## src/rtl/j1_io_pkg.sv

```systemverilog
// j1_io_pkg: decode bit positions, status bit indices and FSM encodings for j1_io_uart
package j1_io_pkg;
  localparam int UART_DATA_BIT = 12;
  localparam int UART_STAT_BIT = 13;
  localparam int LED_BIT = 14;
  localparam int ST_TX_READY = 0;
  localparam int ST_RX_VALID = 1;
  localparam int ST_RX_OVR = 2;
  localparam int ST_FRM_ERR = 3;
  typedef logic [1:0] tx_state_t;
  typedef logic [1:0] rx_state_t;
  localparam tx_state_t TX_IDLE = 2'd0;
  localparam tx_state_t TX_START = 2'd1;
  localparam tx_state_t TX_DATA = 2'd2;
  localparam tx_state_t TX_STOP = 2'd3;
  localparam rx_state_t RX_IDLE = 2'd0;
  localparam rx_state_t RX_START = 2'd1;
  localparam rx_state_t RX_DATA = 2'd2;
  localparam rx_state_t RX_STOP = 2'd3;
endpackage

```

## src/rtl/j1_io_uart_if.sv

```systemverilog
// j1_io_uart_if: J1 core I/O strobe bus (strobes, address, write data, read data)
interface j1_io_uart_if;
  logic io_rd;
  logic io_wr;
  logic [15:0] io_addr;
  logic [15:0] io_wdata;
  logic [15:0] io_din;
  modport master (output io_rd, io_wr, io_addr, io_wdata, input io_din);
  modport slave (input io_rd, io_wr, io_addr, io_wdata, output io_din);
endinterface

```

## src/rtl/j1_uart_rx.sv

```systemverilog
// j1_uart_rx: 8N1 receiver with 2-flop synchroniser; pulses rx_strobe or frm_strobe after each stop sample
module j1_uart_rx
  import j1_io_pkg::*;
#(
  parameter int CLKS_PER_BIT = 104
) (
  input  logic       clk,
  input  logic       resetq,
  input  logic       uart_rx,
  output logic [7:0] rx_byte,
  output logic       rx_strobe,
  output logic       frm_strobe
);
  localparam logic [15:0] FULL = 16'(CLKS_PER_BIT - 1);
  localparam logic [15:0] HALF = 16'(CLKS_PER_BIT / 2 - 1);
  logic [1:0] sync;
  logic rx_s;
  rx_state_t state;
  logic [15:0] cnt;
  logic [2:0] bit_cnt;
  assign rx_s = sync[1];
  always_ff @(posedge clk or negedge resetq)
    if (!resetq) begin
      sync <= 2'b11;
      state <= RX_IDLE;
      cnt <= '0;
      bit_cnt <= '0;
      rx_byte <= '0;
      rx_strobe <= 1'b0;
      frm_strobe <= 1'b0;
    end else begin
      sync <= {sync[0], uart_rx};
      rx_strobe <= 1'b0;
      frm_strobe <= 1'b0;
      if (state == RX_IDLE) begin
        if (!rx_s) begin
          state <= RX_START;
          cnt <= HALF;
        end
      end else if (cnt != 16'd0) cnt <= cnt - 16'd1;
      else begin
        cnt <= FULL;
        case (state)
          RX_START: begin
            state <= rx_s ? RX_IDLE : RX_DATA;
            bit_cnt <= '0;
          end
          RX_DATA: begin
            rx_byte <= {rx_s, rx_byte[7:1]};
            bit_cnt <= bit_cnt + 3'd1;
            if (bit_cnt == 3'd7) state <= RX_STOP;
          end
          default: begin
            rx_strobe <= rx_s;
            frm_strobe <= !rx_s;
            state <= RX_IDLE;
          end
        endcase
      end
    end
endmodule

```

## src/rtl/j1_io_uart.sv

```systemverilog
// j1_io_uart: J1 I/O block with 8N1 UART, status and LED port; define J1_IO_RXFIFO_EN for an RX FIFO
// instead of the single-byte RX holding register.
module j1_io_uart
  import j1_io_pkg::*;
#(
  parameter int CLKS_PER_BIT = 104,
  parameter int FIFO_DEPTH = 8
) (
  input  logic           clk,
  input  logic           resetq,
  j1_io_uart_if.slave    io,
  input  logic           uart_rx,
  output logic           uart_tx,
  output logic [7:0]     leds
);
  localparam logic [15:0] FULL = 16'(CLKS_PER_BIT - 1);
  if (CLKS_PER_BIT < 8 || CLKS_PER_BIT > 65535 || FIFO_DEPTH < 2 || (FIFO_DEPTH & (FIFO_DEPTH - 1)) != 0) begin : g_bad_param
    $error("j1_io_uart: illegal CLKS_PER_BIT or FIFO_DEPTH");
  end
  logic hit_data, hit_stat, hit_led;
  logic pop, push, drop, clr, full, rx_valid, tx_ready, tx_go;
  logic rx_ovr, frm_err, tx_ovr;
  logic [7:0] head, rx_byte;
  logic rx_strobe, frm_strobe;
  logic [15:0] status;
  tx_state_t tx_state;
  logic [15:0] tx_cnt;
  logic [2:0] tx_bit;
  logic [7:0] tx_sh;
  logic unused_bits;
  assign unused_bits = ^{io.io_addr[15], io.io_addr[11:0], io.io_wdata[15:8]};
  assign hit_data = io.io_addr[UART_DATA_BIT];
  assign hit_stat = !hit_data & io.io_addr[UART_STAT_BIT];
  assign hit_led = !hit_data & !io.io_addr[UART_STAT_BIT] & io.io_addr[LED_BIT];
  assign pop = io.io_rd & hit_data & rx_valid;
  assign push = rx_strobe & (!full | pop);
  assign drop = rx_strobe & full & !pop;
  assign clr = io.io_rd & hit_stat;
  assign tx_ready = tx_state == TX_IDLE;
  assign tx_go = io.io_wr & hit_data & tx_ready;
  always_comb begin
    status = '0;
    status[ST_TX_READY] = tx_ready;
    status[ST_RX_VALID] = rx_valid;
    status[ST_RX_OVR] = rx_ovr;
    status[ST_FRM_ERR] = frm_err;
  end
  assign io.io_din = hit_data ? {8'h00, rx_valid ? head : 8'h00} :
                     hit_stat ? status :
                     hit_led ? {8'h00, leds} : 16'h0000;
  j1_uart_rx #(.CLKS_PER_BIT(CLKS_PER_BIT)) u_rx (
    .clk(clk),
    .resetq(resetq),
    .uart_rx(uart_rx),
    .rx_byte(rx_byte),
    .rx_strobe(rx_strobe),
    .frm_strobe(frm_strobe)
  );
`ifdef J1_IO_RXFIFO_EN
  localparam int PW = $clog2(FIFO_DEPTH);
  localparam logic [PW:0] ONE = {{PW{1'b0}}, 1'b1};
  logic [7:0] mem [FIFO_DEPTH];
  logic [PW:0] wp, rp;
  assign rx_valid = wp != rp;
  assign full = (wp ^ rp) == {1'b1, {PW{1'b0}}};
  assign head = mem[rp[PW-1:0]];
  always_ff @(posedge clk)
    if (push) mem[wp[PW-1:0]] <= rx_byte;
  always_ff @(posedge clk or negedge resetq)
    if (!resetq) begin
      wp <= '0;
      rp <= '0;
    end else begin
      if (push) wp <= wp + ONE;
      if (pop) rp <= rp + ONE;
    end
`else
  logic [7:0] hold;
  logic hold_v;
  assign rx_valid = hold_v;
  assign full = hold_v;
  assign head = hold;
  always_ff @(posedge clk or negedge resetq)
    if (!resetq) begin
      hold <= '0;
      hold_v <= 1'b0;
    end else begin
      hold_v <= push | (hold_v & !pop);
      if (push) hold <= rx_byte;
    end
`endif
  // flag sets take precedence over a same-edge status-read clear
  always_ff @(posedge clk or negedge resetq)
    if (!resetq) begin
      rx_ovr <= 1'b0;
      frm_err <= 1'b0;
      tx_ovr <= 1'b0;
      leds <= 8'h00;
    end else begin
      rx_ovr <= drop | (rx_ovr & !clr);
      frm_err <= frm_strobe | (frm_err & !clr);
      tx_ovr <= tx_ovr | (io.io_wr & hit_data & !tx_ready);
      if (io.io_wr & hit_led) leds <= io.io_wdata[7:0];
    end
  always_ff @(posedge clk or negedge resetq)
    if (!resetq) begin
      tx_state <= TX_IDLE;
      tx_cnt <= '0;
      tx_bit <= '0;
      tx_sh <= '0;
      uart_tx <= 1'b1;
    end else if (tx_state == TX_IDLE) begin
      if (tx_go) begin
        tx_state <= TX_START;
        tx_cnt <= FULL;
        tx_sh <= io.io_wdata[7:0];
        uart_tx <= 1'b0;
      end
    end else if (tx_cnt != 16'd0) tx_cnt <= tx_cnt - 16'd1;
    else begin
      tx_cnt <= FULL;
      case (tx_state)
        TX_START: begin
          tx_state <= TX_DATA;
          tx_bit <= '0;
          uart_tx <= tx_sh[0];
        end
        TX_DATA: begin
          tx_sh <= tx_sh >> 1;
          tx_bit <= tx_bit + 3'd1;
          tx_state <= tx_bit == 3'd7 ? TX_STOP : TX_DATA;
          uart_tx <= tx_bit == 3'd7 ? 1'b1 : tx_sh[1];
        end
        default: tx_state <= TX_IDLE;
      endcase
    end
endmodule
```

## src/flat_wrapper.sv

```systemverilog
// flat-port wrapper written by rule: the top's interface ports become plain ports
module j1_io_uart_flat import j1_io_pkg::*;
#(
  parameter int CLKS_PER_BIT = 104,
  parameter int FIFO_DEPTH = 8
)
  (clk, resetq, uart_rx, uart_tx, leds, io_io_rd, io_io_wr, io_io_addr, io_io_wdata, io_io_din);
  j1_io_uart_if io_i ();
  input  logic clk;
  input  logic resetq;
  input  logic uart_rx;
  output logic uart_tx;
  output logic [7:0] leds;
  input wire logic [$bits(io_i.io_rd)-1:0] io_io_rd;
  input wire logic [$bits(io_i.io_wr)-1:0] io_io_wr;
  input wire logic [$bits(io_i.io_addr)-1:0] io_io_addr;
  input wire logic [$bits(io_i.io_wdata)-1:0] io_io_wdata;
  output wire logic [$bits(io_i.io_din)-1:0] io_io_din;
  assign io_i.io_rd = io_io_rd;
  assign io_i.io_wr = io_io_wr;
  assign io_i.io_addr = io_io_addr;
  assign io_i.io_wdata = io_io_wdata;
  assign io_io_din = io_i.io_din;
  j1_io_uart #(.CLKS_PER_BIT(CLKS_PER_BIT), .FIFO_DEPTH(FIFO_DEPTH)) u_core (.clk(clk), .resetq(resetq), .io(io_i), .uart_rx(uart_rx), .uart_tx(uart_tx), .leds(leds));
endmodule
```

## config.mk

```make
export PLATFORM = asap7
export DESIGN_NAME = j1_io_uart_flat
export DESIGN_NICKNAME = d
export VERILOG_FILES = /design/src/rtl/j1_io_pkg.sv /design/src/rtl/j1_io_uart_if.sv /design/src/rtl/j1_uart_rx.sv /design/src/rtl/j1_io_uart.sv /design/src/flat_wrapper.sv
export SDC_FILE = /design/constraint.sdc
export NUM_CORES = 1
export LEC_CHECK = 0
export BUFFER_PORTS_ARGS = -buffer_cell BUFx2_ASAP7_75t_R
export CORE_ASPECT_RATIO = 0.8
export CORE_MARGIN = 1.5
export CORE_UTILIZATION = 26
export CORNER = BC
export CTS_CLUSTER_SIZE = 28
export DETAILED_ROUTE_END_ITERATION = 8
export PLACE_DENSITY_LB_ADDON = 0.25
export SETUP_SLACK_MARGIN = 20.0
export SYNTH_ARGS = -nofsm -noshare
export SYNTH_HDL_FRONTEND = slang
export SYNTH_SLANG_ARGS = --single-unit
```

## constraint.sdc

```tcl
# times in ps, capacitances in fF
create_clock -name clk -period 422 [get_ports clk]
set_clock_uncertainty 5 [all_clocks]
set_input_delay 21.1 -clock clk [delete_from_list [all_inputs] [get_ports clk]]
set_output_delay 21.1 -clock clk [all_outputs]
set_load 0.5 [all_outputs]
```

## asap7_excerpts/config.mk

```make
# Excerpt of asap7/config.mk
# The design's config.mk overrides what is set with ?=.
export DONT_USE_CELLS          = *x1p*_ASAP7* *xp*_ASAP7*
export DONT_USE_CELLS          += SDF* ICG*
export IO_PLACER_H             ?= M4
export IO_PLACER_V             ?= M5
export PLACE_DENSITY ?= 0.60
export MIN_ROUTING_LAYER       ?= M2
export MIN_CLK_ROUTING_LAYER   ?= M4
export MAX_ROUTING_LAYER       ?= M7
```

## asap7_excerpts/tech.lef

```lef
# Excerpt of asap7/lef/asap7_tech_1x_201209.lef
LAYER M1
  TYPE ROUTING ;
  DIRECTION VERTICAL ;
  PITCH 0.036 ;
  WIDTH 0.018 ;
END M1
LAYER M2
  TYPE ROUTING ;
  DIRECTION HORIZONTAL ;
  WIDTH 0.018 ;
  PITCH 0.045 0.036 ;
END M2
LAYER M3
  TYPE ROUTING ;
  DIRECTION VERTICAL ;
  PITCH 0.036 ;
  WIDTH 0.018 ;
END M3
LAYER M4
  TYPE ROUTING ;
  DIRECTION HORIZONTAL ;
  PITCH 0.048 ;
  WIDTH 0.024 ;
END M4
LAYER M5
  TYPE ROUTING ;
  DIRECTION VERTICAL ;
  PITCH 0.048 ;
  WIDTH 0.024 ;
END M5
LAYER M6
  TYPE ROUTING ;
  DIRECTION HORIZONTAL ;
  PITCH 0.064 ;
  WIDTH 0.032 ;
END M6
LAYER M7
  TYPE ROUTING ;
  DIRECTION VERTICAL ;
  PITCH 0.064 ;
  WIDTH 0.032 ;
  TYPE ROUTING ;
  DIRECTION VERTICAL ;
END M7
# Excerpt of asap7/lef/asap7sc7p5t_28_R_1x_220121a.lef
SITE asap7sc7p5t
  CLASS CORE ;
  SIZE 0.054 BY 0.270 ;
END asap7sc7p5t
```

## asap7_excerpts/setRC.tcl

```tcl
# Excerpt of asap7/setRC.tcl
# Resistance in kohm and capacitance in fF, per um of wire. Final timing uses extracted values instead.
set_layer_rc -layer M2 -resistance 4.62311E-02 -capacitance 1.84542E-01
set_layer_rc -layer M3 -resistance 3.63251E-02 -capacitance 1.53955E-01
set_layer_rc -layer M4 -resistance 2.03083E-02 -capacitance 1.89434E-01
set_layer_rc -layer M5 -resistance 1.93005E-02 -capacitance 1.71593E-01
set_layer_rc -layer M6 -resistance 1.18619E-02 -capacitance 1.76146E-01
set_layer_rc -layer M7 -resistance 1.25311E-02 -capacitance 1.47030E-01
set_wire_rc -signal -resistance 3.23151E-02 -capacitance 1.73323E-01
set_wire_rc -clock -resistance 5.13971E-02 -capacitance 1.44549E-01
```

## asap7_excerpts/cells.lib

```liberty
/* An excerpt, not the whole library; the values are those that the flow read. It holds, for a
   selection of cell families, the type with the most total area after synthesis of the first run.
   It also covers part of the worst setup path after layout of the first run. Some of that path's
   arcs have their delay table, with only the index points near the path's slews and loads. Of an
   arc's conditions, only those that set its delay on the path are kept. All files have the units
   and conditions of the first. Everything else is left out. */
/* asap7/lib/NLDM/asap7sc7p5t_AO_RVT_FF_nldm_211120.lib.gz */
library (asap7sc7p5t_AO_RVT_FF_nldm_211120) {
  delay_model : table_lookup;
  capacitive_load_unit (1,ff);
  leakage_power_unit : "1pW";
  time_unit : "1ps";
  voltage_unit : "1V";
  nom_temperature : 0;
  nom_voltage : 0.77;
  operating_conditions (PVT_0P77V_0C) {
    process : 1;
    temperature : 0;
    voltage : 0.77;
  }
  lu_table_template (delay_template_7x7_x1) {
    variable_1 : input_net_transition;
    variable_2 : total_output_net_capacitance;
  }
  cell (AO21x1_ASAP7_75t_R) {
    area : 0.08748;
    pin (Y) {
      direction : output;
      function : "(A1 * A2) + (B)";
      max_capacitance : 46.08;
      timing () {
        related_pin : "B";
        timing_sense : positive_unate;
        timing_type : combinational;
        when : "(!A1 * A2)";
        cell_fall (delay_template_7x7_x1) {
          index_1 ("20, 40, 80");
          index_2 ("2.88, 5.76, 11.52");
          values ( \
            "24.1997, 31.1317, 44.5267", \
            "27.5874, 34.5734, 48.0512", \
            "32.6428, 39.769, 53.2913" \
          );
        }
      }
    }
    pin (A1) {
      direction : input;
      capacitance : 0.620008;
      rise_capacitance : 0.620008;
      fall_capacitance : 0.611597;
    }
    pin (A2) {
      direction : input;
      capacitance : 0.634173;
      rise_capacitance : 0.634173;
      fall_capacitance : 0.634001;
    }
    pin (B) {
      direction : input;
      capacitance : 0.634463;
      rise_capacitance : 0.626818;
      fall_capacitance : 0.634463;
    }
  }
  cell (AOI21x1_ASAP7_75t_R) {
    area : 0.11664;
    leakage_power () {
      value : 80.7926;
    }
    pin (Y) {
      direction : output;
      function : "(!A1 * !B) + (!A2 * !B)";
      max_capacitance : 23.04;
      timing () {
        related_pin : "B";
        timing_sense : negative_unate;
        timing_type : combinational;
        when : "(A1 * !A2)";
        cell_rise (delay_template_7x7_x1) {
          index_1 ("10, 20");
          index_2 ("0.36, 0.72, 1.44");
          values ( \
            "8.05003, 9.04459, 10.9626", \
            "10.1169, 11.4443, 13.8547" \
          );
        }
      }
    }
    pin (A1) {
      direction : input;
      capacitance : 1.23979;
      rise_capacitance : 1.22328;
      fall_capacitance : 1.23979;
    }
    pin (A2) {
      direction : input;
      capacitance : 1.08977;
      rise_capacitance : 1.08884;
      fall_capacitance : 1.08977;
    }
    pin (B) {
      direction : input;
      capacitance : 1.24162;
      rise_capacitance : 1.24162;
      fall_capacitance : 1.23913;
    }
  }
}
/* asap7/lib/NLDM/asap7sc7p5t_OA_RVT_FF_nldm_211120.lib.gz */
library (asap7sc7p5t_OA_RVT_FF_nldm_211120) {
  lu_table_template (delay_template_7x7_x1) {
    variable_1 : input_net_transition;
    variable_2 : total_output_net_capacitance;
  }
  cell (OA211x2_ASAP7_75t_R) {
    area : 0.11664;
    pin (Y) {
      direction : output;
      function : "(A1 * B * C) + (A2 * B * C)";
      max_capacitance : 92.16;
      timing () {
        related_pin : "B";
        timing_sense : positive_unate;
        timing_type : combinational;
        when : "(A1 * A2 * C)";
        cell_fall (delay_template_7x7_x1) {
          index_1 ("20, 40, 80");
          index_2 ("1.44, 2.88, 5.76");
          values ( \
            "30.2822, 33.1619, 37.7473", \
            "37.2423, 40.0897, 44.6696", \
            "48.6831, 51.7503, 56.5542" \
          );
        }
      }
    }
    pin (A1) {
      direction : input;
      capacitance : 0.541166;
      rise_capacitance : 0.536639;
      fall_capacitance : 0.541166;
    }
    pin (A2) {
      direction : input;
      capacitance : 0.570419;
      rise_capacitance : 0.570067;
      fall_capacitance : 0.570419;
    }
    pin (B) {
      direction : input;
      capacitance : 0.437017;
      rise_capacitance : 0.437017;
      fall_capacitance : 0.430291;
    }
    pin (C) {
      direction : input;
      capacitance : 0.447261;
      rise_capacitance : 0.447261;
      fall_capacitance : 0.439142;
    }
  }
}
/* asap7/lib/NLDM/asap7sc7p5t_SIMPLE_RVT_FF_nldm_211120.lib.gz */
library (asap7sc7p5t_SIMPLE_RVT_FF_nldm_250407) {
  lu_table_template (delay_template_7x7) {
    variable_1 : input_net_transition;
    variable_2 : total_output_net_capacitance;
  }
  cell (AND2x2_ASAP7_75t_R) {
    area : 0.08748;
    cell_leakage_power : 91.3895;
    leakage_power () {
      value : 91.3895;
    }
    pin (Y) {
      direction : output;
      function : "(A * B)";
      max_capacitance : 92.16;
      timing () {
        related_pin : "B";
        timing_sense : positive_unate;
        timing_type : combinational;
        cell_fall (delay_template_7x7) {
          index_1 ("80, 160");
          index_2 ("11.52, 23.04");
          values ( \
            "44.2087, 57.7727", \
            "54.7516, 68.3536" \
          );
        }
      }
    }
    pin (A) {
      direction : input;
      capacitance : 0.565527;
      rise_capacitance : 0.565527;
      fall_capacitance : 0.554236;
    }
    pin (B) {
      direction : input;
      capacitance : 0.577011;
      rise_capacitance : 0.576139;
      fall_capacitance : 0.577011;
    }
  }
  cell (AND3x1_ASAP7_75t_R) {
    area : 0.08748;
    pin (Y) {
      direction : output;
      function : "(A * B * C)";
      max_capacitance : 46.08;
      timing () {
        related_pin : "C";
        timing_sense : positive_unate;
        timing_type : combinational;
        cell_fall (delay_template_7x7) {
          index_1 ("20, 40, 80");
          index_2 ("5.76, 11.52, 23.04, 46.08");
          values ( \
            "28.2997, 41.6746, 68.3109, 121.508", \
            "32.5355, 45.9396, 72.5796, 125.792", \
            "38.2771, 51.6962, 78.3985, 131.616" \
          );
        }
      }
    }
    pin (A) {
      direction : input;
      capacitance : 0.653322;
      rise_capacitance : 0.652422;
      fall_capacitance : 0.653322;
    }
    pin (B) {
      direction : input;
      capacitance : 0.612447;
      rise_capacitance : 0.612447;
      fall_capacitance : 0.601276;
    }
    pin (C) {
      direction : input;
      capacitance : 0.645417;
      rise_capacitance : 0.645417;
      fall_capacitance : 0.633478;
    }
  }
  cell (NAND2x1_ASAP7_75t_R) {
    area : 0.08748;
    cell_leakage_power : 73.0228;
    leakage_power () {
      value : 73.0228;
    }
    pin (Y) {
      direction : output;
      function : "(!A) + (!B)";
      max_capacitance : 46.08;
    }
    pin (A) {
      direction : input;
      capacitance : 1.07898;
      rise_capacitance : 1.07898;
      fall_capacitance : 1.04531;
    }
    pin (B) {
      direction : input;
      capacitance : 1.08055;
      rise_capacitance : 1.07894;
      fall_capacitance : 1.08055;
    }
  }
}
/* asap7/lib/NLDM/asap7sc7p5t_SEQ_RVT_FF_nldm_220123.lib */
library (asap7sc7p5t_SEQ_RVT_FF_nldm_220123) {
  lu_table_template (delay_template_7x7) {
    variable_1 : input_net_transition;
    variable_2 : total_output_net_capacitance;
  }
  cell (DFFASRHQNx1_ASAP7_75t_R) {
    area : 0.37908;
    leakage_power () {
      value : 190.671;
    }
    pin (QN) {
      direction : output;
      function : "IQN";
      max_capacitance : 46.08;
      timing () {
        related_pin : "CLK";
        timing_sense : non_unate;
        timing_type : rising_edge;
        cell_fall (delay_template_7x7) {
          index_1 ("10, 20, 40");
          index_2 ("5.76, 11.52, 23.04");
          values ( \
            "57.9249, 73.4601, 101.169", \
            "60.73, 76.2625, 103.966", \
            "64.8754, 80.4174, 108.155" \
          );
        }
      }
    }
    pin (CLK) {
      direction : input;
      capacitance : 0.503152;
      rise_capacitance : 0.503152;
      fall_capacitance : 0.502958;
    }
    pin (D) {
      direction : input;
      capacitance : 0.623429;
      rise_capacitance : 0.623429;
      fall_capacitance : 0.620511;
    }
    pin (RESETN) {
      direction : input;
      capacitance : 0.802909;
      rise_capacitance : 0.802909;
      fall_capacitance : 0.800303;
    }
    pin (SETN) {
      direction : input;
      capacitance : 1.16446;
      rise_capacitance : 1.16211;
      fall_capacitance : 1.16446;
    }
    ff (IQN,IQNN) {
      clear : "!SETN";
      clocked_on : "CLK";
      next_state : "!D";
      preset : "!RESETN";
    }
  }
}
```

Yosys cells after proc, flatten, opt, wreduce, memory -nomap -nowiden
Cells that the tools add are included.
{"block": "classes", "n_mul": 0, "n_eq_ne": 11, "n_addsub": 4, "n_bitwise": 23, "n_reduce_logical": 22, "shifts": 0, "n_mux": 38, "div_mod_pow": 0, "n_lt_le_gt_ge": 0}
{"op": "2-to-1 mux 16 bit", "n": 8}
{"op": "2-to-1 mux 8 bit", "n": 6}
{"op": "nonzero test 16 bit", "n": 2}
{"op": "subtractor 16 x 1 -> 16 bit, second input constant", "n": 2}
{"op": "AND reduction 3 bit", "n": 6}
{"op": "2-to-1 mux 2 bit", "n": 8}
{"op": "AND 1 bit", "n": 15}
{"op": "case mux 3 bit (2 select lines)", "n": 2}
{"op": "2-to-1 mux 1 bit", "n": 11}
{"op": "case mux 2 bit (2 select lines)", "n": 2}
{"op": "adder 3 x 1 -> 3 bit, second input constant", "n": 2}
{"op": "== test 3 bit, second input constant", "n": 2}
{"op": "zero test 1 bit", "n": 6}
{"op": "!= test 2 bit, second input constant", "n": 3}
{"op": "nonzero test 2 bit", "n": 3}
{"op": "== test 2 x 1 -> 1 bit, second input constant", "n": 2}
{"op": "== test 2 bit, second input constant", "n": 2}
{"op": "zero test 2 bit", "n": 2}
{"op": "NOT 1 bit", "n": 4}
{"op": "OR 1 bit", "n": 4}
{"op": "!= test 3 bit, second input constant", "n": 1}
{"op": "nonzero test 3 bit", "n": 1}
{"op": "!= test 2 x 1 -> 1 bit, second input constant", "n": 1}
{"op": "case mux 1 bit (2 select lines)", "n": 1}
{"op": "other kinds (2)", "n": 2}
{"block": "totals", "regBits": 82, "elab_cells": 115, "latchBits": 0, "inputBits": 37, "ramBits": 0, "romBits": 0, "mem_count": 0, "out_inout_bits": 25}

Depth between registers and ports, before layout
Gate-level depths: netlist of the first run.
{"block": "logic_depth", "word_depth": 6, "depth_mapped": 7, "depth_no_buf": 5}

Hierarchy
From an unflattened synthesis of the first run, not the netlist that was laid out.
{"block": "unflattened", "hier_cells": 476, "hier_area_um2": 68.963}
{"module": "j1_io_uart", "n_inst": 1, "seq_area_each_um2": 18.575, "area_per_inst_um2": 42.472, "cells_each": 297}
{"module": "j1_uart_rx", "n_inst": 1, "seq_area_each_um2": 12.510, "area_per_inst_um2": 26.492, "cells_each": 179}

Worst setup path before layout of the first run
No wires, ideal clock.
{"block": "synth_timing", "path_kind": "register to register", "startpoint": "register u_core.u_rx.cnt[1]", "endpoint": "register u_core.u_rx.rx_byte[6]", "stages_incl_launch_ff": 8, "setup_slack_ps": 216.1, "setup_time_ps": 15.1, "t_arrival_ps": 185.8, "required_time_ps": 401.9, "path_buffers": 2, "synth_period_minus_slack_ps": 205.9, "cell_sequence": "DFFASRHQNx1 > BUFx6f > AND5x2 > AND5x2 > BUFx12f > NAND3x2 > AND2x2 > AOI21x1"}
{"block": "synth_between", "elab_chain_cells": 3}
{"element": "from (decl)", "line": "j1_uart_rx.sv:19", "source": "logic [15:0] cnt;"}
{"element": "from (signal assigned)", "line": "j1_uart_rx.sv:40", "source": "end else if (cnt != 16'd0) cnt <= cnt - 16'd1;"}
{"element": "nonzero test 16 bit", "line": "j1_uart_rx.sv:40"}
{"element": "NOT 1 bit (no source line)"}
{"element": "AND reduction 3 bit (no source line)"}
{"element": "to (signal assigned)", "line": "j1_uart_rx.sv:49", "source": "rx_byte <= {rx_s, rx_byte[7:1]};"}
{"element": "to (decl)", "line": "j1_uart_rx.sv:10", "source": "output logic [7:0] rx_byte,"}
No other way between the ends.
A chain may end at the register's enable or synchronous reset.

Worst setup path in the final report of the first run
{"block": "layout_timing", "startpoint": "register u_core.tx_state[0]", "endpoint": "register u_core.tx_sh[4]"}
{"block": "layout_between", "elab_chain_cells": 4, "word_cells_on_any_way": 8, "cone_classes": "eq/ne (3); mux (1); bitwise (1); reduce/logical (3)"}
{"element": "from (decl)", "line": "j1_io_uart.sv:26", "source": "tx_state_t tx_state;"}
{"element": "from (signal assigned)", "line": "j1_io_uart.sv:131", "source": "tx_state <= tx_bit == 3'd7 ? TX_STOP : TX_DATA;"}
{"element": "zero test 2 bit", "line": "j1_io_uart.sv:39, j1_io_uart.sv:112"}
{"element": "AND 1 bit", "line": "j1_io_uart.sv:40", "source": "assign tx_go = io.io_wr & hit_data & tx_ready;"}
{"element": "!= test 2 bit (no source line)"}
{"element": "AND reduction 3 bit (no source line)"}
{"element": "to (signal assigned)", "line": "j1_io_uart.sv:116", "source": "tx_sh <= io.io_wdata[7:0];"}
{"element": "to (signal assigned)", "line": "j1_io_uart.sv:129", "source": "tx_sh <= tx_sh >> 1;"}
{"element": "to (decl)", "line": "j1_io_uart.sv:29", "source": "logic [7:0] tx_sh;"}
Parallel ways exist; a longest one is shown, timed or not.

Use of the excerpt's cells after synthesis of the first run
{"cell_type": "DFFASRHQNx1", "n": 82, "total_area_um2": 31.085}
{"cell_type": "AOI21x1", "n": 41, "total_area_um2": 4.782}
{"cell_type": "AO21x1", "n": 45, "total_area_um2": 3.937}
{"cell_type": "AND2x2", "n": 25, "total_area_um2": 2.187}
{"cell_type": "NAND2x1", "n": 24, "total_area_um2": 2.100}
{"cell_type": "AND3x1", "n": 21, "total_area_um2": 1.837}
{"cell_type": "OA211x2", "n": 9, "total_area_um2": 1.050}
{"cell_type": "types not in the excerpt (35)", "n": 199, "total_area_um2": 19.362}
{"cell_type": "all cells", "n": 446, "total_area_um2": 66.339}

Cell delays on the worst setup path of the routed design of the first run
Loads are pin plus wire capacitance. Wire resistance can move a delay away from a plain table lookup.
{"block": "layout_path_start", "path_kind": "register to register", "launch_clk_at_ps": 48.8}
{"cell_type": "DFFASRHQNx1", "arc": "CLK to QN", "edges": "rise to fall", "wire_delay_in_ps": 0.0, "input_transition_ps": 22.9, "fanout": 16, "output_load_fF": 13.74, "cell_delay_ps": 81.2, "t_out_ps": 130.0}
{"cell_type": "AND2x2", "arc": "B to Y", "edges": "fall to fall", "wire_delay_in_ps": 2.2, "input_transition_ps": 81.9, "fanout": 21, "output_load_fF": 20.79, "cell_delay_ps": 52.9, "t_out_ps": 185.1}
{"cell_type": "AND3x1", "arc": "C to Y", "edges": "fall to fall", "wire_delay_in_ps": 1.0, "input_transition_ps": 61.1, "fanout": 10, "output_load_fF": 11.78, "cell_delay_ps": 48.9, "t_out_ps": 235.0}
{"cell_type": "AO21x1", "arc": "B to Y", "edges": "fall to fall", "wire_delay_in_ps": 1.4, "input_transition_ps": 64.2, "fanout": 7, "output_load_fF": 4.14, "cell_delay_ps": 33.4, "t_out_ps": 269.9}
{"cell_type": "OA211x2", "arc": "B to Y", "edges": "fall to fall", "wire_delay_in_ps": 0.7, "input_transition_ps": 25.8, "fanout": 1, "output_load_fF": 1.32, "cell_delay_ps": 32.0, "t_out_ps": 302.6}
{"cell_type": "AOI21x1", "arc": "B to Y", "edges": "fall to rise", "wire_delay_in_ps": 0.1, "input_transition_ps": 10.9, "fanout": 1, "output_load_fF": 0.79, "cell_delay_ps": 9.4, "t_out_ps": 312.1}
{"block": "layout_path_end", "t_arrival_ps": 312.2, "required_time_ps": 456.3, "setup_slack_ps": 144.1}

==> flow_metrics.tcl, run 1 <==
set metrics [dict create \
    status "complete, but fails checks" \
    failed_checks "hold timing" \
    area_growth_pct 15.8 \
    path_cells "AND2x2, AND3x1, AO21x1, OA211x2, AOI21x1" \
    cts_tree "done" \
    diodes 0 \
    synth-xor-area-share 0.0169 \
    finalSetupTns_ps 0 \
    leakagePower_nw 39.9 \
    synth_area_um2 66.3 \
    r2r_start "u_core.tx_state[0]$_DFFE_PN0P_" \
    rows 52 \
    r2r-end "u_core.tx_sh[4]$_DFFE_PN0P_" \
    nets 611 \
    m4_length_um 92 \
    cts-resized-gates 0 \
    grt.overflow.total 0 \
    pwr-share-comb 0.107 \
    worstSetupPathType "reg2reg" \
    drc 0 \
    rsz0062_at_grt "no" \
    numCtsBuffers 9 \
    timing.final.crit_share 0.659 \
    endpoint_kind "flip-flop" \
    p_int_mw 0.306 \
    min_period_ps 278 \
    placement.io_buffers 32 \
    cpMaxStageDelayCell "DFFASRHQNx1" \
    antenna_left 0 \
    slew_headroom 0.458 \
    fmax_ghz 3.60 \
    start_util 0.265 \
    ys_types 42 \
    fp.dieW_um 20.9 \
    setup_viol 0 \
    drive_above_1_share 0.257 \
    drt_iter0_markers 127 \
    start_kind "flip-flop" \
    peakVddDrop_mv 1.98 \
    final_cell_area_um2 76.8 \
    synth-seq-cells 82 \
    critical_path.max_stage_delay_ps 81 \
    fillers 1142 \
    coreArea_um2 250 \
    grt_pass1_vias 4087 \
    cts.sinks 82 \
    hold_path.class "in2async" \
    grt_usage 0.0445 \
    m3_length_um 573 \
    ios 62 \
    totalWireLength_um 1300 \
    drv_slew 0 \
    synth_compound_area_frac 0.234 \
    rr_worst_depth 5 \
    htreeDepth 3 \
    synth_comb_area_leader "compound AO/OA/AOI/OAI gates" \
    power_frac_seq 0.469 \
    pwr-share-clk 0.425 \
    crit_arrival_ps 312 \
    final-hold-violation-count 1 \
    grt_max_degree 49 \
    critPathMaxFanout 21 \
    worstPathRequired_ps 456 \
    synthFlopType "DFFASRHQNx1" \
    drtPass1Iterations 3 \
    wl_per_cell_um 1.91 \
    switching_power_mw 0.152 \
    rrSetupSlack_ps 144 \
    grt_pass1_wl_um 2100 \
    async_flop_share 1.00 \
    synth-simple-area-share 0.208 \
    power.density_mw_per_mm2 5960 \
    clk_path_buf_depth 2 \
    clk_pin_slew_worst_paths_ps 23 \
    max_cap_violations 0 \
    syn_inst 446 \
    num_vias 4556 \
    dieArea_um2 361 \
    dpl_cell_area_um2 73.0 \
    wl_m2_um 614 \
    switching_share 0.332 \
    ys_seq_area_frac 0.469 \
    die_y_um 17.3 \
    syn_avg_cell_area_um2 0.149 \
    post-route-util 0.307 \
    cts_root_buf "BUFx4" \
    yosys_warnings 1 \
    synthAdderAreaFrac 0 \
    clock_latency_ps 51 \
    dp_hpwl_um 929 \
    worstMarginPinSlew_ps 174 \
    hold_slack_ps -0.233 \
    viasPerCell 6.67 \
    place_congestion 0.541 \
]
## per-stage QoR
step | hold WS, ps | std cells | setup slack [ps] | power [mW]
2_1_floorplan | -9.69 | 534 | 216 | 0.244
3_3_place_gp | 17.3 | 641 | 145 | 0.265
3_5_place_dp | 17.3 | 641 | 143 | 0.265
4_1_cts | 0.587 | 683 | 142 | 0.464
5_1_grt | 0.0156 | 683 | 132 | 0.476
6_report | -0.233 | 683 | 144 | 0.457
## worst max path at each step
stage                                   start                            endpoint  cells after the start
6_report       u_core.tx_state[0]$_DFFE_PN0P_         u_core.tx_sh[4]$_DFFE_PN0P_                      5
5_1_grt        u_core.tx_state[0]$_DFFE_PN0P_         u_core.tx_sh[6]$_DFFE_PN0P_                      5
4_1_cts        u_core.tx_state[0]$_DFFE_PN0P_         u_core.tx_sh[4]$_DFFE_PN0P_                      5
2_1_floorplan  u_core.u_rx.cnt[1]$_DFFE_PN0P_  u_core.u_rx.rx_byte[6]$_DFFE_PN0P_                      7
3_3_place_gp   u_core.tx_state[0]$_DFFE_PN0P_         u_core.tx_sh[6]$_DFFE_PN0P_                      5
3_5_place_dp   u_core.tx_state[0]$_DFFE_PN0P_         u_core.tx_sh[6]$_DFFE_PN0P_                      5
## area by class of cell
type                       count  area (um^2)  share of cell area
sequential                    82         31.1               0.405
multi-input combinational    287         30.5               0.397
timing repair buffer          59         4.37              0.0570
tie                           90         3.94              0.0513
tap                          104         3.03              0.0395
inverter                      45         1.97              0.0256
clock buffer                  10         1.15              0.0150
clock inverter                 6        0.787              0.0103
## flip-flops by register name, summed over array words and instances (netlist names)
signal and cells:
u_core.rx_ovr 1, u_core.full 1, u_core.u_rx.rx_byte 8, u_core.frm_err 1, u_core.tx_bit 3, u_core.head 8, u_core.tx_cnt 16, u_core.u_rx.state 2
u_core.tx_state 2, u_core.u_rx.sync 2, u_core.tx_sh 8, u_core.uart_tx 1, u_core.leds 8, u_core.u_rx.cnt 16, u_core.u_rx.bit_cnt 3, u_core.u_rx.frm_strobe 1
u_core.u_rx.rx_strobe 1
## critical path, delay by kind of cell (launching register included)
kind / cells / cell delay [ps]
and+or+nand+nor: 2 / 102
DFF: 1 / 81
AOI/OAI and AO/OA: 3 / 75
## routing by layer
metal / vias up / GRT usage / part of all wire
M6: 0 / 0 / 0
M1: 1707 / - / -
M7: - / 0 / 0
M4: 23 / 0.0164 / 0.071
M3: 195 / 0.0765 / 0.44
M2: 2631 / 0.117 / 0.47
M5: 0 / 0.00959 / 0.017
## power by group through the flow
stage          registers, mW  logic (mW)  clock network [mW]
2_1_floorplan          0.219      0.0245                   0
3_3_place_gp           0.221      0.0440                   0
3_5_place_dp           0.221      0.0441                   0
4_1_cts                0.214      0.0491               0.201
5_1_grt                0.215      0.0526               0.208
6_report               0.214      0.0488               0.194
## cell usage in the layout, fill, tap and decap left out, types with 8 or more instances in the layout
cell type	instances
OAI21x1	11
DFFASRHQNx1	82
AND4x1	12
INVx1	45
OA21x2	8
NAND2x1	24
AO21x1	45
NOR2x1	24
TIELOx1	8
TIEHIx1	82
BUFx4	9
AND2x2	25
AND3x1	21
BUFx2	58
AOI21x1	41
OA211x2	9
## timing repair
item                      CTS  global route
hold buffers               26             0
setup buffers               0             0
hold endpoints to repair   20             0
## synth_stat cells (2+ instances only)
| master | count | area, um^2 |
|---|---|---|
| DFFASRHQNx1 | 82 | 31.1 |
| AO21x1 | 45 | 3.94 |
| INVx1 | 45 | 1.97 |
| AOI21x1 | 41 | 4.78 |
| AND2x2 | 25 | 2.19 |
| NAND2x1 | 24 | 2.10 |
| NOR2x1 | 24 | 2.10 |
| BUFx2 | 22 | 1.60 |
| AND3x1 | 21 | 1.84 |
| AND4x1 | 12 | 1.22 |
| OAI21x1 | 11 | 1.28 |
| OA211x2 | 9 | 1.05 |
| OA21x2 | 8 | 0.816 |
| AND4x2 | 6 | 0.700 |
| AND5x1 | 6 | 0.700 |
| OAI22x1 | 6 | 0.875 |
| OR2x2 | 6 | 0.525 |
| OR3x1 | 6 | 0.525 |
| AO22x1 | 4 | 0.525 |
| XOR2x2 | 4 | 0.642 |
| AOI211x1 | 3 | 0.525 |
| BUFx3 | 3 | 0.262 |
| BUFx6f | 3 | 0.437 |
| OA222x2 | 3 | 0.525 |
| XNOR2x2 | 3 | 0.481 |
| AND5x2 | 2 | 0.583 |
| AO21x2 | 2 | 0.204 |
| AO221x2 | 2 | 0.321 |
| AO32x1 | 2 | 0.233 |
| AOI22x1 | 2 | 0.292 |
| NOR3x1 | 2 | 0.321 |
| OR4x1 | 2 | 0.204 |
## cells by family (layout without fill, tap and decap cells)
kind of cell | Yosys count | in the layout
AOI/OAI and AO/OA | 139 | 139
xor gates and xnor gates | 7 | 7
buffers and inverters | 75 | 120
DFF | 82 | 82
and+or+nand+nor | 141 | 141
other | 2 | 90
No activity file was read; power rests on OpenSTA's default activity.
==> run 2, diff against run 1 <==
--- a/config.mk
+++ b/config.mk
@@ -5,6 +5,7 @@
 export SDC_FILE = /design/constraint.sdc
 export NUM_CORES = 1
 export LEC_CHECK = 0
+export ABC_AREA = 1
 export BUFFER_PORTS_ARGS = -buffer_cell BUFx2_ASAP7_75t_R
 export CORE_ASPECT_RATIO = 0.8
 export CORE_MARGIN = 1.5
==> constraint.sdc (replaced) <==
# times in ps, capacitances in fF
create_clock -name clk -period 260 [get_ports clk]
set_clock_uncertainty 5 [all_clocks]
set_input_delay 13 -clock clk [delete_from_list [all_inputs] [get_ports clk]]
set_output_delay 13 -clock clk [all_outputs]
set_load 0.5 [all_outputs]
==> run 2 against run 1 <==
- the run now ends clean
- first-iteration DRC count grew 10%
- fmax up 26%
- die area increased by 5.1%
- critical path depth up 2
- clock power rose by 65%
- worst setup slack got worse by 110 ps
- count of clock-buffer cells in the layout rose by 1
- highest routed layer unchanged
- sequential cell count is the same
- sequential share of layout area fell by 3.3 points
- largest power group is now the clock network
==> flow_metrics.tcl, run 2 <==
set metrics [dict create \
    htreeDepth 3 \
    wl_per_cell_um 1.81 \
    grt_pass1_wl_um 2300 \
    antenna_left 0 \
    die_y_um 17.7 \
    synth-simple-area-share 0.245 \
    syn_inst 502 \
    endpoint_kind "flip-flop" \
    area_growth_pct 18.7 \
    fillers 1256 \
    num_vias 4842 \
    hold_start "io_io_wdata[5]" \
    r2r_start "u_core.u_rx.cnt[0]$_DFFE_PN0P_" \
    cts_tree "done" \
    worstPathRequired_ps 292 \
    coreArea_um2 268 \
    synth_top_cell_by_area "DFFASRHQNx1" \
    place_congestion 0.557 \
    grt.overflow.total 0 \
    synth-xor-area-share 0.0433 \
    min_period_ps 221 \
    diodes 0 \
    synth_compound_area_frac 0.196 \
    synthTopCellsByArea "DFFASRHQNx1 (44%), OAI21x1 (7.5%), AO21x1 (6.8%)" \
    final_cells 775 \
    final_cell_area_um2 83.5 \
    pwr-share-comb 0.116 \
    placement.io_buffers 32 \
    setup_viol 0 \
    clk_path_buf_depth 2 \
    drtPass1Iterations 4 \
    worstMarginPinSlew_ps 96.4 \
    grt_pass1_vias 4572 \
    drive_above_1_share 0.244 \
    start_util 0.263 \
    rrSetupSlack_ps 39 \
    yosysMostFrequentCell "DFFASRHQNx1" \
    pwr-share-clk 0.444 \
    rsz0062_at_grt "no" \
    syn_avg_cell_area_um2 0.140 \
    totalWireLength_um 1400 \
    worstSetupPathType "reg2reg" \
    leakagePower_nw 43.5 \
    hold_path.class "in2reg" \
    dp_cells 721 \
    critPathMaxFanout 8 \
    async_flop_share 1.00 \
    power_frac_seq 0.440 \
    yosys_warnings 1 \
    top_regs "u_core.tx_cnt x16, u_core.u_rx.cnt x16" \
    ys_seq_area_frac 0.442 \
    power_mw 0.720 \
    nets 699 \
    ios 62 \
    crit_arrival_ps 253 \
    drt_iter0_markers 140 \
    dieArea_um2 379 \
    layout_common_cells "DFFASRHQNx1 (82), TIEHIx1 (82), INVx1 (70), BUFx2 (70), AO21x1 (55)" \
    dp_hpwl_um 1050 \
    endpoint "u_core.u_rx.cnt[13]$_DFFE_PN0P_" \
    slew_headroom 0.699 \
    synthAdderAreaFrac 0 \
    max_cap_violations 0 \
    start_kind "flip-flop" \
    ys_types 35 \
    clk_pin_slew_worst_paths_ps 21 \
    min_path_cells 6 \
    peakVddDrop_mv 3.00 \
    cts_root_buf "BUFx4" \
    final-hold-violation-count 0 \
    grt_max_degree 27 \
    cts_setup_buffers 0 \
    cts_hold_buf 37 \
    path_delay_family "simple AND/OR/NAND/NOR gates" \
    path_cells "NAND2x1, NOR2x1, NAND2x2, OAI21x1, INVx1, OAI21x1, NAND2x1" \
    viasPerCell 6.25 \
    switching_power_mw 0.234 \
    synth_area_um2 70.4 \
    drc 0 \
    multi_input_comb_area_um2 34.1 \
    cpMaxStageDelayCell "DFFASRHQNx1" \
    fp.dieW_um 21.4 \
    synth_common_cells "DFFASRHQNx1 (82), INVx1 (70), AO21x1 (55)" \
    startpoint "u_core.u_rx.cnt[0]$_DFFE_PN0P_" \
    cts-resized-gates 0 \
    critical_path_depth 7 \
    drv_slew 0 \
    timing.final.crit_share 0.851 \
    p_int_mw 0.486 \
    cts.sinks 82 \
    critical_path.max_stage_delay_ps 57 \
    power.density_mw_per_mm2 8620 \
    rows 54 \
    fmax_ghz 4.52 \
    clock_latency_ps 50 \
    synthFlopType "DFFASRHQNx1" \
    switching_share 0.325 \
    status "complete, no violations" \
    numCtsBuffers 9 \
    r2r-end "u_core.u_rx.cnt[13]$_DFFE_PN0P_" \
    path_buf_inv 1 \
    synth-seq-cells 82 \
    dpl_cell_area_um2 79.0 \
    yosysTopAreaCellShare 0.442 \
    rr_worst_depth 7 \
    finalSetupTns_ps 0 \
    register_area_um2 31.1 \
    synth_comb_area_leader "simple AND/OR/NAND/NOR gates" \
    grt_usage 0.0467 \
]
==> run 2: worst min-delay path by stage <==
stage | to | slack [ps]
after global routing | u_core.tx_sh[5]$_DFFE_PN0P_ | 2
after floorplan | u_core.u_rx.sync[0]$_DFF_PN1_ | -18
final | u_core.tx_sh[5]$_DFFE_PN0P_ | 5
after detailed placement | u_core.u_rx.sync[0]$_DFF_PN1_ | 9
after global placement | u_core.u_rx.sync[0]$_DFF_PN1_ | 9
after CTS | u_core.rx_ovr$_DFF_PN0_ | 0.1
==> run 2: power groups by stage <==
stage          combinational (mW)  sequential [mW]  clock, mW
6_report                   0.0835            0.317      0.320
5_1_grt                    0.0893            0.317      0.341
4_1_cts                    0.0831            0.317      0.327
3_5_place_dp               0.0688            0.327          0
3_3_place_gp               0.0685            0.327          0
2_1_floorplan              0.0373            0.326          0
==> run 2: final cells by class <==
class | count | area share
clock buffers | 11 | 0.0159
clock inverters | 5 | 0.00524
inverters | 74 | 0.0396
multi-input cells | 323 | 0.408
flip-flops and latches | 82 | 0.372
well taps | 108 | 0.0377
tie cells | 90 | 0.0471
repair buffers | 82 | 0.0744
==> run 2: cell families after synthesis <==
group / after synthesis
and+or+nand+nor: 174
AOI/OAI and AO/OA: 130
other: 2
buffers and inverters: 95
DFF: 82
xor gates and xnor gates: 19
==> run 2: metal layers <==
metal	wire (um)	track usage	part of all wire
M2	631	0.117	0.45
M3	645	0.0848	0.46
M4	84	0.0140	0.060
M5	41	0.0132	0.029
M6	0	0	0
M7	0	0	0
==> run 2: per-stage QoR <==
stage	hold slack, ps	setup WS, ps	utilization
2_1_floorplan	-17.8	52.0	-
3_3_place_gp	9.40	42.0	0.295
3_5_place_dp	9.28	43.0	0.295
4_1_cts	0.121	38.6	0.312
5_1_grt	2.16	26.6	0.312
6_report	4.60	38.8	0.312
==> run 2: tightest hold or removal path: cells and delay by family <==
family | cells | cell delay (ps)
AND/OR/NAND/NOR | 2 | 16
AO/OA/AOI/OAI | 2 | 19
buffers and inverters | 2 | 24
==> run 3, diff against run 2 <==
--- a/config.mk
+++ b/config.mk
@@ -13,6 +13,7 @@
 export CORNER = BC
 export CTS_CLUSTER_SIZE = 28
 export DETAILED_ROUTE_END_ITERATION = 8
+export MAX_ROUTING_LAYER = M5
 export PLACE_DENSITY_LB_ADDON = 0.25
 export SETUP_SLACK_MARGIN = 20.0
 export SYNTH_ARGS = -nofsm -noshare
==> run 3 against run 2 <==
- non-clock buffer count is 1 higher
- cell count is 0.13% higher
- utilization is 0.11 points higher
- worst hold slack worse by 1.3 ps
- clock power is 10% higher
- routed wire length is 2.0% higher
- via count is 0.31% lower
- die area stayed put
- first-iteration DRC count is 5.0% higher
- largest power group unchanged
- sequential power hardly changed
- worst setup slack better by 1.2 ps
- critical path depth stayed put
- largest cell class unchanged
==> flow_metrics.tcl, run 3 (same netlist as run 2, synthesis figures left out) <==
set metrics [dict create \
    status "complete, no violations" \
    peakVddDrop_mv 2.24 \
    layout_common_cells "DFFASRHQNx1 (82), TIEHIx1 (82), BUFx2 (72), INVx1 (70), AO21x1 (55)" \
    fp.dieW_um 21.4 \
    numCtsBuffers 9 \
    coreArea_um2 268 \
    clock_latency_ps 50 \
    grt_usage 0.0611 \
    placement.io_buffers 32 \
    drv_slew 0 \
    wl_per_cell_um 1.84 \
    die_y_um 17.7 \
    crit_arrival_ps 251 \
    htreeDepth 3 \
    path_cells "NAND2x2, NOR2x2, NAND2x2, OAI21x1, NAND2x2, OAI21x1, NAND2x2" \
    rows 54 \
    antenna_left 0 \
    cpMostUsedCell "NAND2x2" \
    finalSetupTns_ps 0 \
    fmax_ghz 4.55 \
    fillers 1251 \
    rsz0062_at_grt "no" \
    start_util 0.263 \
    timing.final.crit_share 0.846 \
    drtPass1Iterations 5 \
    startpoint "u_core.tx_cnt[4]$_DFFE_PN0P_" \
    dieArea_um2 379 \
    diodes 0 \
    cts_tree "done" \
    clk_path_buf_depth 2 \
    clk_pin_slew_worst_paths_ps 20 \
    grt_pass1_vias 4532 \
    hold_start "io_io_rd" \
    num_vias 4827 \
    totalWireLength_um 1430 \
    max_cap_violations 0 \
    cpMaxStageDelayCell "DFFASRHQNx1" \
    endpoint_kind "flip-flop" \
    critical_path.max_stage_delay_ps 61 \
    cts.sinks 82 \
    leakagePower_nw 43.8 \
    drive_above_1_share 0.246 \
    worstMarginPinSlew_ps 99.1 \
    grt_pass1_wl_um 2310 \
    nets 700 \
    drc 0 \
    place_congestion 0.596 \
    ios 62 \
    top_regs "u_core.tx_cnt x16, u_core.u_rx.cnt x16" \
    layout_setup_ws_ps 40.0 \
    min_period_ps 220 \
    final-hold-violation-count 0 \
    post-place-ws_ps 42.4 \
    cts_root_buf "BUFx4" \
    start_kind "flip-flop" \
    r2r_start "u_core.tx_cnt[4]$_DFFE_PN0P_" \
    dp_hpwl_um 1050 \
    hold_path.class "in2reg" \
    final_cells 776 \
    worstSetupPathType "reg2reg" \
    worstPathRequired_ps 291 \
    drt_iter0_markers 147 \
    grt_max_degree 27 \
    dp_cells 721 \
    cts-resized-gates 0 \
    power.density_mw_per_mm2 9000 \
    viasPerCell 6.22 \
    critPathMaxFanout 9 \
    setup_viol 0 \
    area_growth_pct 19.1 \
    grt.overflow.total 0 \
    slew_headroom 0.690 \
]
-- run 3: cell count changes in the layout (fill, tap and decap cells not counted) --
cell / delta
INVx3: -2
BUFx2: +2
BUFx12: +1
BUFx8: +1
INVx5: -1
-- run 3: worst paths after layout --
kind	slack, ps	end	cells past startpoint
worst max-delay path	40	u_core.tx_sh[5]$_DFFE_PN0P_	7
worst min-delay path	3	u_core.rx_ovr$_DFF_PN0_	5
worst max register to register	40	u_core.tx_sh[5]$_DFFE_PN0P_	7
worst min register to register	27	u_core.u_rx.sync[1]$_DFF_PN1_	1
max in group asynchronous	197	u_core.u_rx.bit_cnt[1]$_DFFE_PN0P_	5
min in group asynchronous	12	u_core.u_rx.sync[0]$_DFF_PN1_	5
-- run 3: final cells by class --
| type | instances | area (um^2) | area share |
|---|---|---|---|
| clock inverters | 2 | 0.190 | 0.00226 |
| tie cells | 90 | 3.94 | 0.0470 |
| clock buffers | 14 | 1.81 | 0.0216 |
| flip-flops and latches | 82 | 31.1 | 0.371 |
| well taps | 108 | 3.15 | 0.0376 |
| multi-input cells | 323 | 34.1 | 0.406 |
| inverters | 74 | 3.31 | 0.0395 |
| repair buffers | 83 | 6.28 | 0.0750 |
-- run 3: where the power goes --
group	switching (mW)	internal [mW]	total (mW)
sequential	0.00381	0.313	0.317
clock	0.173	0.179	0.352
combinational	0.0500	0.0355	0.0855
-- run 3: critical path, delay by kind of cell, from the launching register on --
kind	cells	cell delay (ps)
flops	1	61
simple gates	5	95
compound gates	2	38
-- run 3: stage by stage --
stage / instance area (um^2) / utilization / power, mW / hold slack, ps
2_1_floorplan: 74.2 / - / 0.363 / -17.8
3_3_place_gp: 79.0 / 0.295 / 0.395 / 9.41
3_5_place_dp: 79.0 / 0.295 / 0.396 / 9.25
4_1_cts: 83.8 / 0.313 / 0.761 / 0.544
5_1_grt: 83.8 / 0.313 / 0.779 / 0.746
6_report: 83.8 / 0.313 / 0.755 / 3.27
-- run 3: metal layers --
metal	routed length [um]	GRT usage	vias up
M1	-	-	1852
M5	55	0.0157	0
M2	638	0.117	2725
M7	0	-	-
M3	646	0.0833	197
M4	89	0.0154	53
M6	0	-	0
-- run 3: what timing repair did --
action,CTS,global route
setup buffers,0,0
hold buffers,39,0
hold endpoints to repair,45,0
